--- src/rtl/x_mux_sched.sv ---
`default_nettype none
// ============================================================================
// Module   : x_mux_sched
// Purpose  : Round-robin scheduler for two requesters sharing a double-rate
//            output mux. Each granted word is split into two time slices
//            (din1st/din2nd) qualified by a registered output enable.
// Revision : 1.0 - initial release
// ============================================================================
module x_mux_sched #(
  parameter int WIDTH    = 8,
  parameter int MAXBURST = 4,
  parameter int TURN     = 1
) (
  input  logic             clock,
  input  logic             reset,
  input  logic [1:0]       req,
  input  logic [1:0]       last,
  input  logic [WIDTH-1:0] data0_1st,
  input  logic [WIDTH-1:0] data0_2nd,
  input  logic [WIDTH-1:0] data1_1st,
  input  logic [WIDTH-1:0] data1_2nd,
  input  logic             cnt_clr,
  output logic [1:0]       gnt,
  output logic [1:0]       ack,
  output logic [WIDTH-1:0] din1st,
  output logic [WIDTH-1:0] din2nd,
  output logic             oe,
  output logic             busy,
  output logic [15:0]      xfer_cnt
);

  typedef enum logic [1:0] {
    S_IDLE = 2'd0,
    S_SEND = 2'd1,
    S_TURN = 2'd2
  } state_t;

  // Burst ends on the transfer that brings the burst count to MAXBURST words
  localparam logic [3:0] C_BURST_END = 4'(MAXBURST - 1);
  localparam logic [1:0] C_TURN_END  = 2'(TURN - 1);

  state_t           r_state;
  state_t           w_state_nxt;
  logic [1:0]       r_gnt;
  logic             r_last_srv;   // index of the requester served most recently
  logic [3:0]       r_burst;
  logic [1:0]       r_turn_cnt;
  logic [WIDTH-1:0] r_din1st;
  logic [WIDTH-1:0] r_din2nd;
  logic             r_oe;
  logic [15:0]      r_xfer_cnt;

  logic [1:0]       w_ack;
  logic             w_xfer;
  logic             w_last;
  logic             w_pick;
  logic             w_grant;
  logic             w_release;

  // Tie goes to the requester not served last; a lone request always wins
  assign w_pick    = (req == 2'b11) ? ~r_last_srv : req[1];
  assign w_xfer    = |w_ack;
  assign w_last    = |(w_ack & last);
  assign w_grant   = (r_state == S_IDLE) && (w_state_nxt == S_SEND);
  assign w_release = (r_state == S_SEND) && (w_state_nxt == S_TURN);

  // Consume strobe: only the owner, only while sending, never under reset
  always_comb begin
    w_ack = 2'b00;
    if (!reset && (r_state == S_SEND)) begin
      w_ack = r_gnt & req;
    end
  end

  // Next-state: a burst closes on last, on the word limit, or when the owner drops req
  always_comb begin
    w_state_nxt = r_state;
    case (r_state)
      S_IDLE:  if (req != 2'b00) w_state_nxt = S_SEND;
      S_SEND:  if (!w_xfer || w_last || (r_burst == C_BURST_END)) w_state_nxt = S_TURN;
      S_TURN:  if (r_turn_cnt == C_TURN_END) w_state_nxt = S_IDLE;
      default: w_state_nxt = S_IDLE;
    endcase
  end

  // State register
  always_ff @(posedge clock) begin
    if (reset) begin
      r_state <= S_IDLE;
    end else begin
      r_state <= w_state_nxt;
    end
  end

  // Grant, round-robin history, burst and turnaround counters
  always_ff @(posedge clock) begin
    if (reset) begin
      r_gnt      <= 2'b00;
      r_last_srv <= 1'b1;
      r_burst    <= 4'd0;
      r_turn_cnt <= 2'd0;
    end else begin
      if (w_xfer) begin
        r_burst <= r_burst + 4'd1;
      end
      if (w_grant) begin
        r_gnt   <= w_pick ? 2'b10 : 2'b01;
        r_burst <= 4'd0;
      end else if (w_release) begin
        r_gnt      <= 2'b00;
        r_last_srv <= r_gnt[1];
        r_turn_cnt <= 2'd0;
      end
      if (r_state == S_TURN) begin
        r_turn_cnt <= r_turn_cnt + 2'd1;
      end
    end
  end

  // Mux-side registers: slices and enable follow the consumed word, zero otherwise
  always_ff @(posedge clock) begin
    if (reset || !w_xfer) begin
      r_oe     <= 1'b0;
      r_din1st <= '0;
      r_din2nd <= '0;
    end else begin
      r_oe     <= 1'b1;
      r_din1st <= r_gnt[1] ? data1_1st : data0_1st;
      r_din2nd <= r_gnt[1] ? data1_2nd : data0_2nd;
    end
  end

  // Saturating transfer counter; clear wins over a same-cycle increment
  always_ff @(posedge clock) begin
    if (reset || cnt_clr) begin
      r_xfer_cnt <= 16'd0;
    end else if (w_xfer && (r_xfer_cnt != 16'hFFFF)) begin
      r_xfer_cnt <= r_xfer_cnt + 16'd1;
    end
  end

  assign gnt      = r_gnt;
  assign ack      = w_ack;
  assign din1st   = r_din1st;
  assign din2nd   = r_din2nd;
  assign oe       = r_oe;
  assign busy     = !reset && (r_state != S_IDLE);
  assign xfer_cnt = r_xfer_cnt;

endmodule
`default_nettype wire
--- config.mk ---
export PLATFORM = ihp-sg13g2
export DESIGN_NAME = x_mux_sched
export DESIGN_NICKNAME = d
export VERILOG_FILES = /design/src/rtl/x_mux_sched.sv
export SDC_FILE = /design/constraint.sdc
export NUM_CORES = 1
export LEC_CHECK = 0
export BUFFER_PORTS_ARGS = -buffer_cell sg13g2_buf_2
export CAP_MARGIN = 5
export CORE_ASPECT_RATIO = 1.25
export CORE_MARGIN = 18
export CORE_UTILIZATION = 35
export CTS_BUF_LIST = sg13g2_buf_2 sg13g2_buf_4 sg13g2_buf_8
export DETAILED_ROUTE_END_ITERATION = 7
export PLACE_DENSITY = 0.64
export SLEW_MARGIN = 30
export SYNTH_ARGS = -nofsm -noshare
export SYNTH_HDL_FRONTEND = slang
export SYNTH_SLANG_ARGS = --single-unit
--- constraint.sdc ---
create_clock -name clock -period 1.4 [get_ports clock]
set_clock_uncertainty 0.1 [all_clocks]
set_input_delay 0.07 -clock clock [delete_from_list [all_inputs] [get_ports clock]]
set_output_delay 0.07 -clock clock [all_outputs]
set_load 0.005 [all_outputs]
==> impl_metrics.tcl, run 1 <==
set metrics [dict create \
    die_width_um 131 \
    min_path_cells 4 \
    antenna_left 0 \
    post-route-min-period_ns 1.30 \
    gp_congestion 0.551 \
    reg2reg_depth 6 \
    vias_per_cell 5.03 \
    max_slew_margin_pct 89.2 \
    clk_pin_slew_ns 0.05 \
    num_vias 2081 \
    ys_seq_area_share_pct 54.2 \
    postSynthCellCount 235 \
    p_per_area_nw_per_um2 433 \
    routedWlPerCell_um 22.0 \
    syn_to_final_growth_pct 45.0 \
    post-route-period-util_pct 92.8 \
    crit_required_ns 1.41 \
    setup_viol 0 \
    wl_metal3_mm 3.43 \
    antenna_found_initial 0 \
    rr_startpoint "xfer_cnt[4]" \
    clock.fmax_ghz 0.770 \
    root_buffer "buf_4" \
    wl_metal2_mm 5.54 \
    grt_overflow_total 0 \
    grt_setup_unrepaired "true" \
    initial_utilization_pct 35.7 \
    cts_tree "done" \
    clk_path_buf_depth 2 \
    io_pins 77 \
    hold_class "input port to flop" \
    end_kind "flop" \
    dr_wl_metal4_um 118 \
    ys_seq_elements 44 \
    criticalPathCategory "flop to flop" \
    die_y_um 155 \
    power.leakage_nw 362 \
    dp_hpwl_mm 6.68 \
    first_pass_iters 4 \
    clk_latency_ns 0.23 \
    rrSetupSlack_ns 0.10 \
    routed_wl_mm 9.10 \
    fillers 667 \
    total_power_w 0.00249 \
    port_buffers 76 \
    die-area_sq_um 20400 \
    start_kind "flop" \
    yosysWarnings 1 \
    grt_max_degree 9 \
    worst_slack_ns 0.101 \
    cts_inserted_buffers 9 \
    drv_fanout 0 \
    coreArea_sq_um 11100 \
    groute.usage.overall_pct 6.29 \
    finalHoldViolCount 0 \
    route.detailed.drc 0 \
    ys.flop_type "dfrbpq_1" \
    cap_viol_max_count 0 \
    std_cell_rows 31 \
    antennaDiodeCount 0 \
    status "completed" \
    cts.sink_count 44 \
    worstMarginPinSlew_ns 0.270 \
    drive_gt1_share_pct 22.7 \
    grt_pass1_vias 2041 \
    min_from "req[0]" \
    cp_max_fo 6 \
    syn_area_sq_um 3980 \
    drv_slew 0 \
    reg2reg_to "xfer_cnt[12]" \
    pre_cts_slack_ns 0.0650 \
    startpoint "xfer_cnt[4]" \
    grt_pass1_wl_mm 13.9 \
    synthDistinctLibCells 34 \
    htree_num_levels 3 \
    holdPathEnd "gnt[1]" \
    drtIter0Drc 128 \
    arrival_ns 1.30 \
    vdd_drop_max_mv 3.40 \
    nets 451 \
    syn_area_per_cell_sq_um 16.9 \
    num_tap_cells 0 \
]
-- how the worst max path moves through the flow --
stage,cells after the start,slack (ns),end
6_report,6,0.10,xfer_cnt[12]
5_1_grt,6,-0.01,xfer_cnt[12]
2_1_floorplan,7,0.22,xfer_cnt[13]
3_5_place_dp,6,0.06,xfer_cnt[7]
3_3_place_gp,6,0.10,xfer_cnt[5]
4_1_cts,6,0.05,xfer_cnt[5]
-- placed cells by master (no fill, tap or decap), drive strengths merged, types with 2 or more instances in the layout --
| master | synthesis | layout |
|---|---|---|
| dfrbpq | 44 | 44 |
| buf | 11 | 109 |
| nand2 | 14 | 14 |
| nor2b | 20 | 20 |
| nor3 | 14 | 14 |
| nor4 | 5 | 5 |
| nor2 | 33 | 33 |
| or3 | 5 | 5 |
| or4 | 2 | 2 |
| nand3 | 10 | 10 |
| o21ai | 7 | 7 |
| xor2 | 4 | 4 |
| xnor2 | 6 | 6 |
| nand4 | 2 | 2 |
| tiehi | 1 | 44 |
| or2 | 3 | 3 |
| a21oi | 34 | 34 |
| dlygate4sd3 | 0 | 34 |
| and2 | 6 | 6 |
| nand2b | 3 | 3 |
| inv | 4 | 8 |
| a21o | 2 | 2 |
-- critical path: stages, from the launching register on --
cell,delay [ns]
dfrbpq_1,0.24
nand3_1,0.16
buf_1,0.10
or4_1,0.23
nor3_2,0.14
nand3_1,0.11
a21oi_1,0.08
-- stage by stage --
step                setup TNS, ns  hold slack, ns  std cells  area (sq um)  util, %
floorplan                       0          0.0918        278          4290        -
global placement                0           0.163        364          5020     45.1
CTS                             0          0.0107        411          5730     51.5
finish                          0          0.0309        414          5760     51.7
global route              -0.0103          0.0243        414          5760     51.7
detailed placement              0           0.167        364          5020     45.1
-- sequential cells by signal (all words and copies together), names as in the netlist --
name,count
xfer_cnt,16
din1st,8
din2nd,8
r_burst,4
gnt,2
r_state,2
r_turn_cnt,2
oe,1
r_last_srv,1
-- cell type report --
type	instances	area, sq um	area share, %
clock inverter	4	21.8	0.378
multi-input combinational	175	1680	29.2
tie	44	319	5.54
clock buffer	9	131	2.27
sequential	44	2160	37.4
inverter	4	27.2	0.472
timing repair buffer	134	1430	24.7
-- what timing repair did --
action / CTS / global route
hold buffers: 34 / 0
setup buffers: 0 / 3
hold endpoints to repair: 18 / 0
setup endpoints to repair: 0 / 6
resized for setup: 0 / 1
-- report_power, final --
| group | internal [W] | switching [W] |
|---|---|---|
| combinational | 0.000130 | 0.000110 |
| clock | 0.000245 | 0.000280 |
| sequential | 0.00172 | 0.00000708 |
| total | 0.00210 | 0.000397 |
-- kinds of logic after synthesis --
family,Yosys count,synth area share [%]
other cells,1,0.183
xor+xnor,10,3.65
simple gates,119,27.4
flops,44,54.2
buf+inv,15,3.33
compound gates,45,10.8
mux,1,0.456
-- Yosys cell counts (all sizes together) (5+ instances only) --
library cell,count,area [sq um]
xnor2,6,87.1
a21oi,34,314
nor2,33,240
buf,11,105
and2,6,54.4
dfrbpq,44,2160
nor3,14,134
nor4,5,87.1
o21ai,7,63.5
nand2,14,102
or3,5,63.5
nor2b,20,181
nand3,10,90.7
-- per-layer routing --
metal   part of all wire [%]  track usage [%]
Metal2                    61             18.2
Metal5                  0.16                0
Metal4                   1.3            0.142
Metal3                    38             8.27
(Power assumes the default switching activity.)
==> run 2, diff against run 1 <==
--- a/config.mk
+++ b/config.mk
@@ -9,10 +9,10 @@
 export CAP_MARGIN = 5
 export CORE_ASPECT_RATIO = 1.25
 export CORE_MARGIN = 18
-export CORE_UTILIZATION = 35
+export CORE_UTILIZATION = 53
 export CTS_BUF_LIST = sg13g2_buf_2 sg13g2_buf_4 sg13g2_buf_8
 export DETAILED_ROUTE_END_ITERATION = 7
-export PLACE_DENSITY = 0.64
+export PLACE_DENSITY = 0.89
 export SLEW_MARGIN = 30
 export SYNTH_ARGS = -nofsm -noshare
 export SYNTH_HDL_FRONTEND = slang
==> impl_metrics.tcl, run 2 (same netlist as run 1, synthesis figures left out) <==
set metrics [dict create \
    status "completed" \
    cts.sink_count 44 \
    initial_utilization_pct 54.8 \
    dr_wl_metal4_um 935 \
    htree_num_levels 3 \
    antennaDiodeCount 0 \
    nets 453 \
    vias_per_cell 5.76 \
    wl_metal2_mm 6.18 \
    p_int_w 0.00210 \
    rrSetupSlack_ns 0.09 \
    multi_input_area_sq_um 1690 \
    drv_fanout 0 \
    gp_congestion 0.476 \
    die_width_um 113 \
    wl_metal3_mm 3.70 \
    io_pins 77 \
    die-area_sq_um 15100 \
    routed_wl_mm 10.8 \
    drv_slew 0 \
    dp.cells 363 \
    antenna_left 0 \
    antenna_found_initial 0 \
    pre_cts_slack_ns 0.0507 \
    layout_commonest_cell "buf_2" \
    start_kind "input port" \
    die_y_um 133 \
    regArea_sq_um 2160 \
    vdd_drop_max_mv 2.47 \
    mostFrequentLayoutCells "80 x buf_2, 44 x dfrbpq_1, 44 x tiehi" \
    arrival_ns 1.34 \
    post-route-period-util_pct 95.4 \
    worstMarginPinSlew_ns 0.296 \
    grt_pass1_wl_mm 16.2 \
    dp_hpwl_mm 6.61 \
    num_tap_cells 0 \
    end_kind "flop" \
    metal3_usage_pct 11.9 \
    clk_latency_ns 0.23 \
    p_comb_share_pct 10.2 \
    clock_power_share_pct 21.1 \
    fillers 265 \
    drtIter0Drc 234 \
    p_per_area_nw_per_um2 436 \
    grt_use_metal4_pct 1.03 \
    groute.usage.overall_pct 10.0 \
    layout.cells.non_filler 416 \
    busiest_layer "Metal2" \
    swShare_pct 16.8 \
    clk_path_buf_depth 2 \
    hold_class "input port to flop" \
    grt_overflow_total 0 \
    grt_pass1_vias 2308 \
    std_cell_rows 25 \
    grt_use_metal2_pct 29.2 \
    setup_viol 0 \
    port_buffers 76 \
    pwr-share-seq_pct 68.7 \
    cap_viol_max_count 0 \
    drive_gt1_share_pct 23.8 \
    root_buffer "buf_4" \
    power.leakage_nw 139 \
    routedWlPerCell_um 26.0 \
    criticalPathCategory "input port to flop" \
    tns_ns 0 \
    syn_to_final_growth_pct 45.5 \
    cts_inserted_buffers 9 \
    worst_slack_ns 0.0640 \
    clock.fmax_ghz 0.749 \
    finalHoldViolCount 0 \
    clk_pin_slew_ns 0.05 \
    post-route-min-period_ns 1.34 \
    coreArea_sq_um 7260 \
    route.detailed.drc 0 \
    p_switching_w 0.000423 \
    cp_max_fo 5 \
    num_vias 2396 \
    crit_required_ns 1.41 \
    max_slew_margin_pct 88.2 \
    cts_tree "done" \
    grt_max_degree 9 \
    first_pass_iters 4 \
    largest_reg_flops 16 \
]
## run 2: path summary, 6_finish.rpt
path / startpoint / end / depth (start not counted)
min reg2reg: xfer_cnt[15] / xfer_cnt[15] / 2
min: reset / xfer_cnt[9] / 4
max: req[1] / xfer_cnt[7] / 7
max reg2reg: xfer_cnt[1] / xfer_cnt[7] / 6
## run 2: area by class of cell
class                      instances  share of cell area [%]
tie                               44                    5.52
clock buffer                       9                    2.26
clock inverter                     4                   0.377
inverter                           4                   0.471
multi-input combinational        175                    29.2
timing repair buffer             136                    24.9
sequential                        44                    37.3
## run 2: timing repair
item                                    in CTS  in global routing
hold buffers                                33                  0
endpoints found under the setup margin       0                 15
setup buffers                                0                  7
hold endpoints to repair                    19                  0
gates resized for setup                      0                  6
## run 2: per-stage QoR
step	utilization [%]	power, W	instance area (sq um)	hold slack [ns]
after floorplan	-	0.00186	4290	0.0918
after global placement	69.1	0.00192	5020	0.163
after detailed placement	69.1	0.00193	5020	0.166
after CTS	78.6	0.00250	5710	0.000999
after global routing	79.7	0.00260	5780	0.0471
final	79.7	0.00252	5780	0.0610
## run 2: power by group through the flow
stage,clock (W),sequential [W],combinational (W)
detailed placement,0,0.00175,0.000174
finish,0.000532,0.00173,0.000257
floorplan,0,0.00175,0.000103
global route,0.000590,0.00173,0.000278
CTS,0.000532,0.00173,0.000235
global placement,0,0.00175,0.000166
## run 2: per-layer routing
layer | share of wire [%] | vias to the layer above
Metal5 | 0 | -
Metal4 | 8.6 | 0
Metal3 | 34 | 131
Metal2 | 57 | 1114
Metal1 | - | 1151
## run 2: critical path: stages
cell	delay [ns]
dlygate4sd3_1	0.37
buf_2	0.11
a22oi_1	0.12
nor4_2	0.22
nand4_1	0.22
or3_1	0.17
a21oi_1	0.07
==> run 3, diff against run 2 <==
==> constraint.sdc (replaced) <==
create_clock -name clock -period 1.4 [get_ports clock]
set_clock_uncertainty 0.1 [all_clocks]
set_input_delay 0.28 -clock clock [delete_from_list [all_inputs] [get_ports clock]]
set_output_delay 0.28 -clock clock [all_outputs]
set_load 0.005 [all_outputs]
==> impl_metrics.tcl, run 3 (same netlist as run 1, synthesis figures left out) <==
set metrics [dict create \
    status "completed" \
    die_y_um 133 \
    port_buffers 76 \
    hold_class "input port to flop" \
    p_int_w 0.00205 \
    cp.depth 7 \
    crit_required_ns 1.40 \
    cts_hold_buffers 0 \
    cts.sink_count 44 \
    max_slew_margin_pct 88.8 \
    cp_max_fo 4 \
    clk_latency_ns 0.23 \
    cap_viol_max_count 0 \
    p_per_area_nw_per_um2 462 \
    die-area_sq_um 15100 \
    finalHoldViolCount 0 \
    largest_reg_flops 16 \
    antenna_left 0 \
    antennaDiodeCount 0 \
    route.detailed.drc 0 \
    num_tap_cells 0 \
    die_width_um 113 \
    vdd_drop_max_mv 3.24 \
    coreArea_sq_um 7260 \
    dpl_cell_area_sq_um 5040 \
    antenna_found_initial 0 \
    cts_inserted_buffers 9 \
    fin_area_sq_um 5250 \
    end_kind "flop" \
    dr_wl_metal4_um 344 \
    wl_metal2_mm 4.84 \
    routedWlPerCell_um 21.2 \
    wl_metal3_mm 3.00 \
    swShare_pct 15.6 \
    p_switching_w 0.000378 \
    worstMarginPinSlew_ns 0.280 \
    post-route-period-util_pct 96.3 \
    clock.fmax_ghz 0.742 \
    groute.usage.overall_pct 7.64 \
    setup_viol 0 \
    drv_fanout 0 \
    nets 422 \
    cpPeakStageDelay_ns 0.23 \
    cts_tree "done" \
    std_cell_rows 25 \
    grt_max_degree 9 \
    gp_congestion 0.478 \
    clk_pin_slew_ns 0.05 \
    final_util_pct 72.4 \
    clock_power_share_pct 21.1 \
    routed_wl_mm 8.18 \
    grt_overflow_total 0 \
    tns_ns 0 \
    fillers 328 \
    min_path_cells 3 \
    cp_cell_sequence "nand3_1, buf_4, nor4_2, buf_1, nand4_1, or3_1, a21oi_1" \
    grt_pass1_vias 1958 \
    reg2reg_depth 7 \
    pwr-share-seq_pct 71.4 \
    syn_to_final_growth_pct 32.1 \
    io_pins 77 \
    power.leakage_nw 156 \
    grt_pass1_wl_mm 12.5 \
    first_pass_iters 4 \
    arrival_ns 1.35 \
    drtIter0Drc 138 \
    critPathBufInv 2 \
    p_comb_share_pct 7.5 \
    mostFrequentLayoutCells "79 x buf_2, 44 x tiehi, 42 x dfrbpq_1" \
    layout_commonest_cell "buf_2" \
    num_vias 2027 \
    drv_slew 0 \
    start_kind "flop" \
    criticalPathCategory "flop to flop" \
    drive_gt1_share_pct 25.5 \
    crit_slowest_cell "nor4_2" \
    root_buffer "buf_4" \
    clk_path_buf_depth 2 \
    htree_num_levels 3 \
    initial_utilization_pct 54.8 \
    cp_top_family "simple AND/OR/NAND/NOR gates" \
    vias_per_cell 5.26 \
    post-route-min-period_ns 1.35 \
    dp_hpwl_mm 6.74 \
]
-- run 3: cell types whose count changed in the layout (fill, tap and decap cells not counted), sizes merged --
cell and change:
dlygate4sd3 -33, buf +2
-- run 3: path summary, 6_finish.rpt --
| path | from | end | slack [ns] |
|---|---|---|---|
| worst min register to register | xfer_cnt[15] | xfer_cnt[15] | 0.22 |
| worst min-delay path | data1_1st[7] | din1st[7] | 0.15 |
| worst max register to register | xfer_cnt[2] | xfer_cnt[7] | 0.05 |
| worst max-delay path | xfer_cnt[2] | xfer_cnt[7] | 0.05 |
-- run 3: stage by stage --
stage	hold WS (ns)	setup slack, ns	total power (W)	cells
4_1_cts	0.132	0.00879	0.00244	379
3_3_place_gp	0.207	0.0500	0.00192	366
2_1_floorplan	0.189	0.167	0.00186	278
6_report	0.146	0.0518	0.00242	385
3_5_place_dp	0.214	-0.0309	0.00193	366
5_1_grt	0.126	-0.0144	0.00252	385
-- run 3: power groups by stage --
stage	combinational (W)	clock [W]	sequential, W
6_report	0.000182	0.000513	0.00173
3_3_place_gp	0.000172	0	0.00175
4_1_cts	0.000180	0.000530	0.00173
2_1_floorplan	0.000103	0	0.00175
5_1_grt	0.000203	0.000583	0.00173
3_5_place_dp	0.000178	0	0.00175
-- run 3: layer usage --
layer,share of wire (%),GRT usage [%],vias up
Metal2,59,22.1,870
Metal5,0,0,-
Metal3,37,9.58,68
Metal4,4.2,0.281,0
Metal1,-,-,1089
-- run 3: area by class of cell --
type | instances | area [sq um] | share of cell area, %
flip-flops and latches | 44 | 2160 | 41.1
multi-input cells | 175 | 1680 | 32.0
repair buffers | 105 | 913 | 17.4
tie cells | 44 | 319 | 6.08
clock buffers | 9 | 131 | 2.49
inverters | 4 | 27.2 | 0.518
clock inverters | 4 | 21.8 | 0.415
-- run 3: repair_timing --
action                                  4_1_cts  5_1_grt
gates resized for setup                       0        3
endpoints found under the setup margin        0       11
setup buffers                                 0        6
hold endpoints to repair                      0        0
-- run 3: worst reg2reg max path, stage delays in order (launching register included) --
cell      delay [ns]
dfrbpq_2        0.21
nand3_1         0.09
buf_4           0.10
nor4_2          0.23
buf_1           0.13
nand4_1         0.14
or3_1           0.16
a21oi_1         0.07
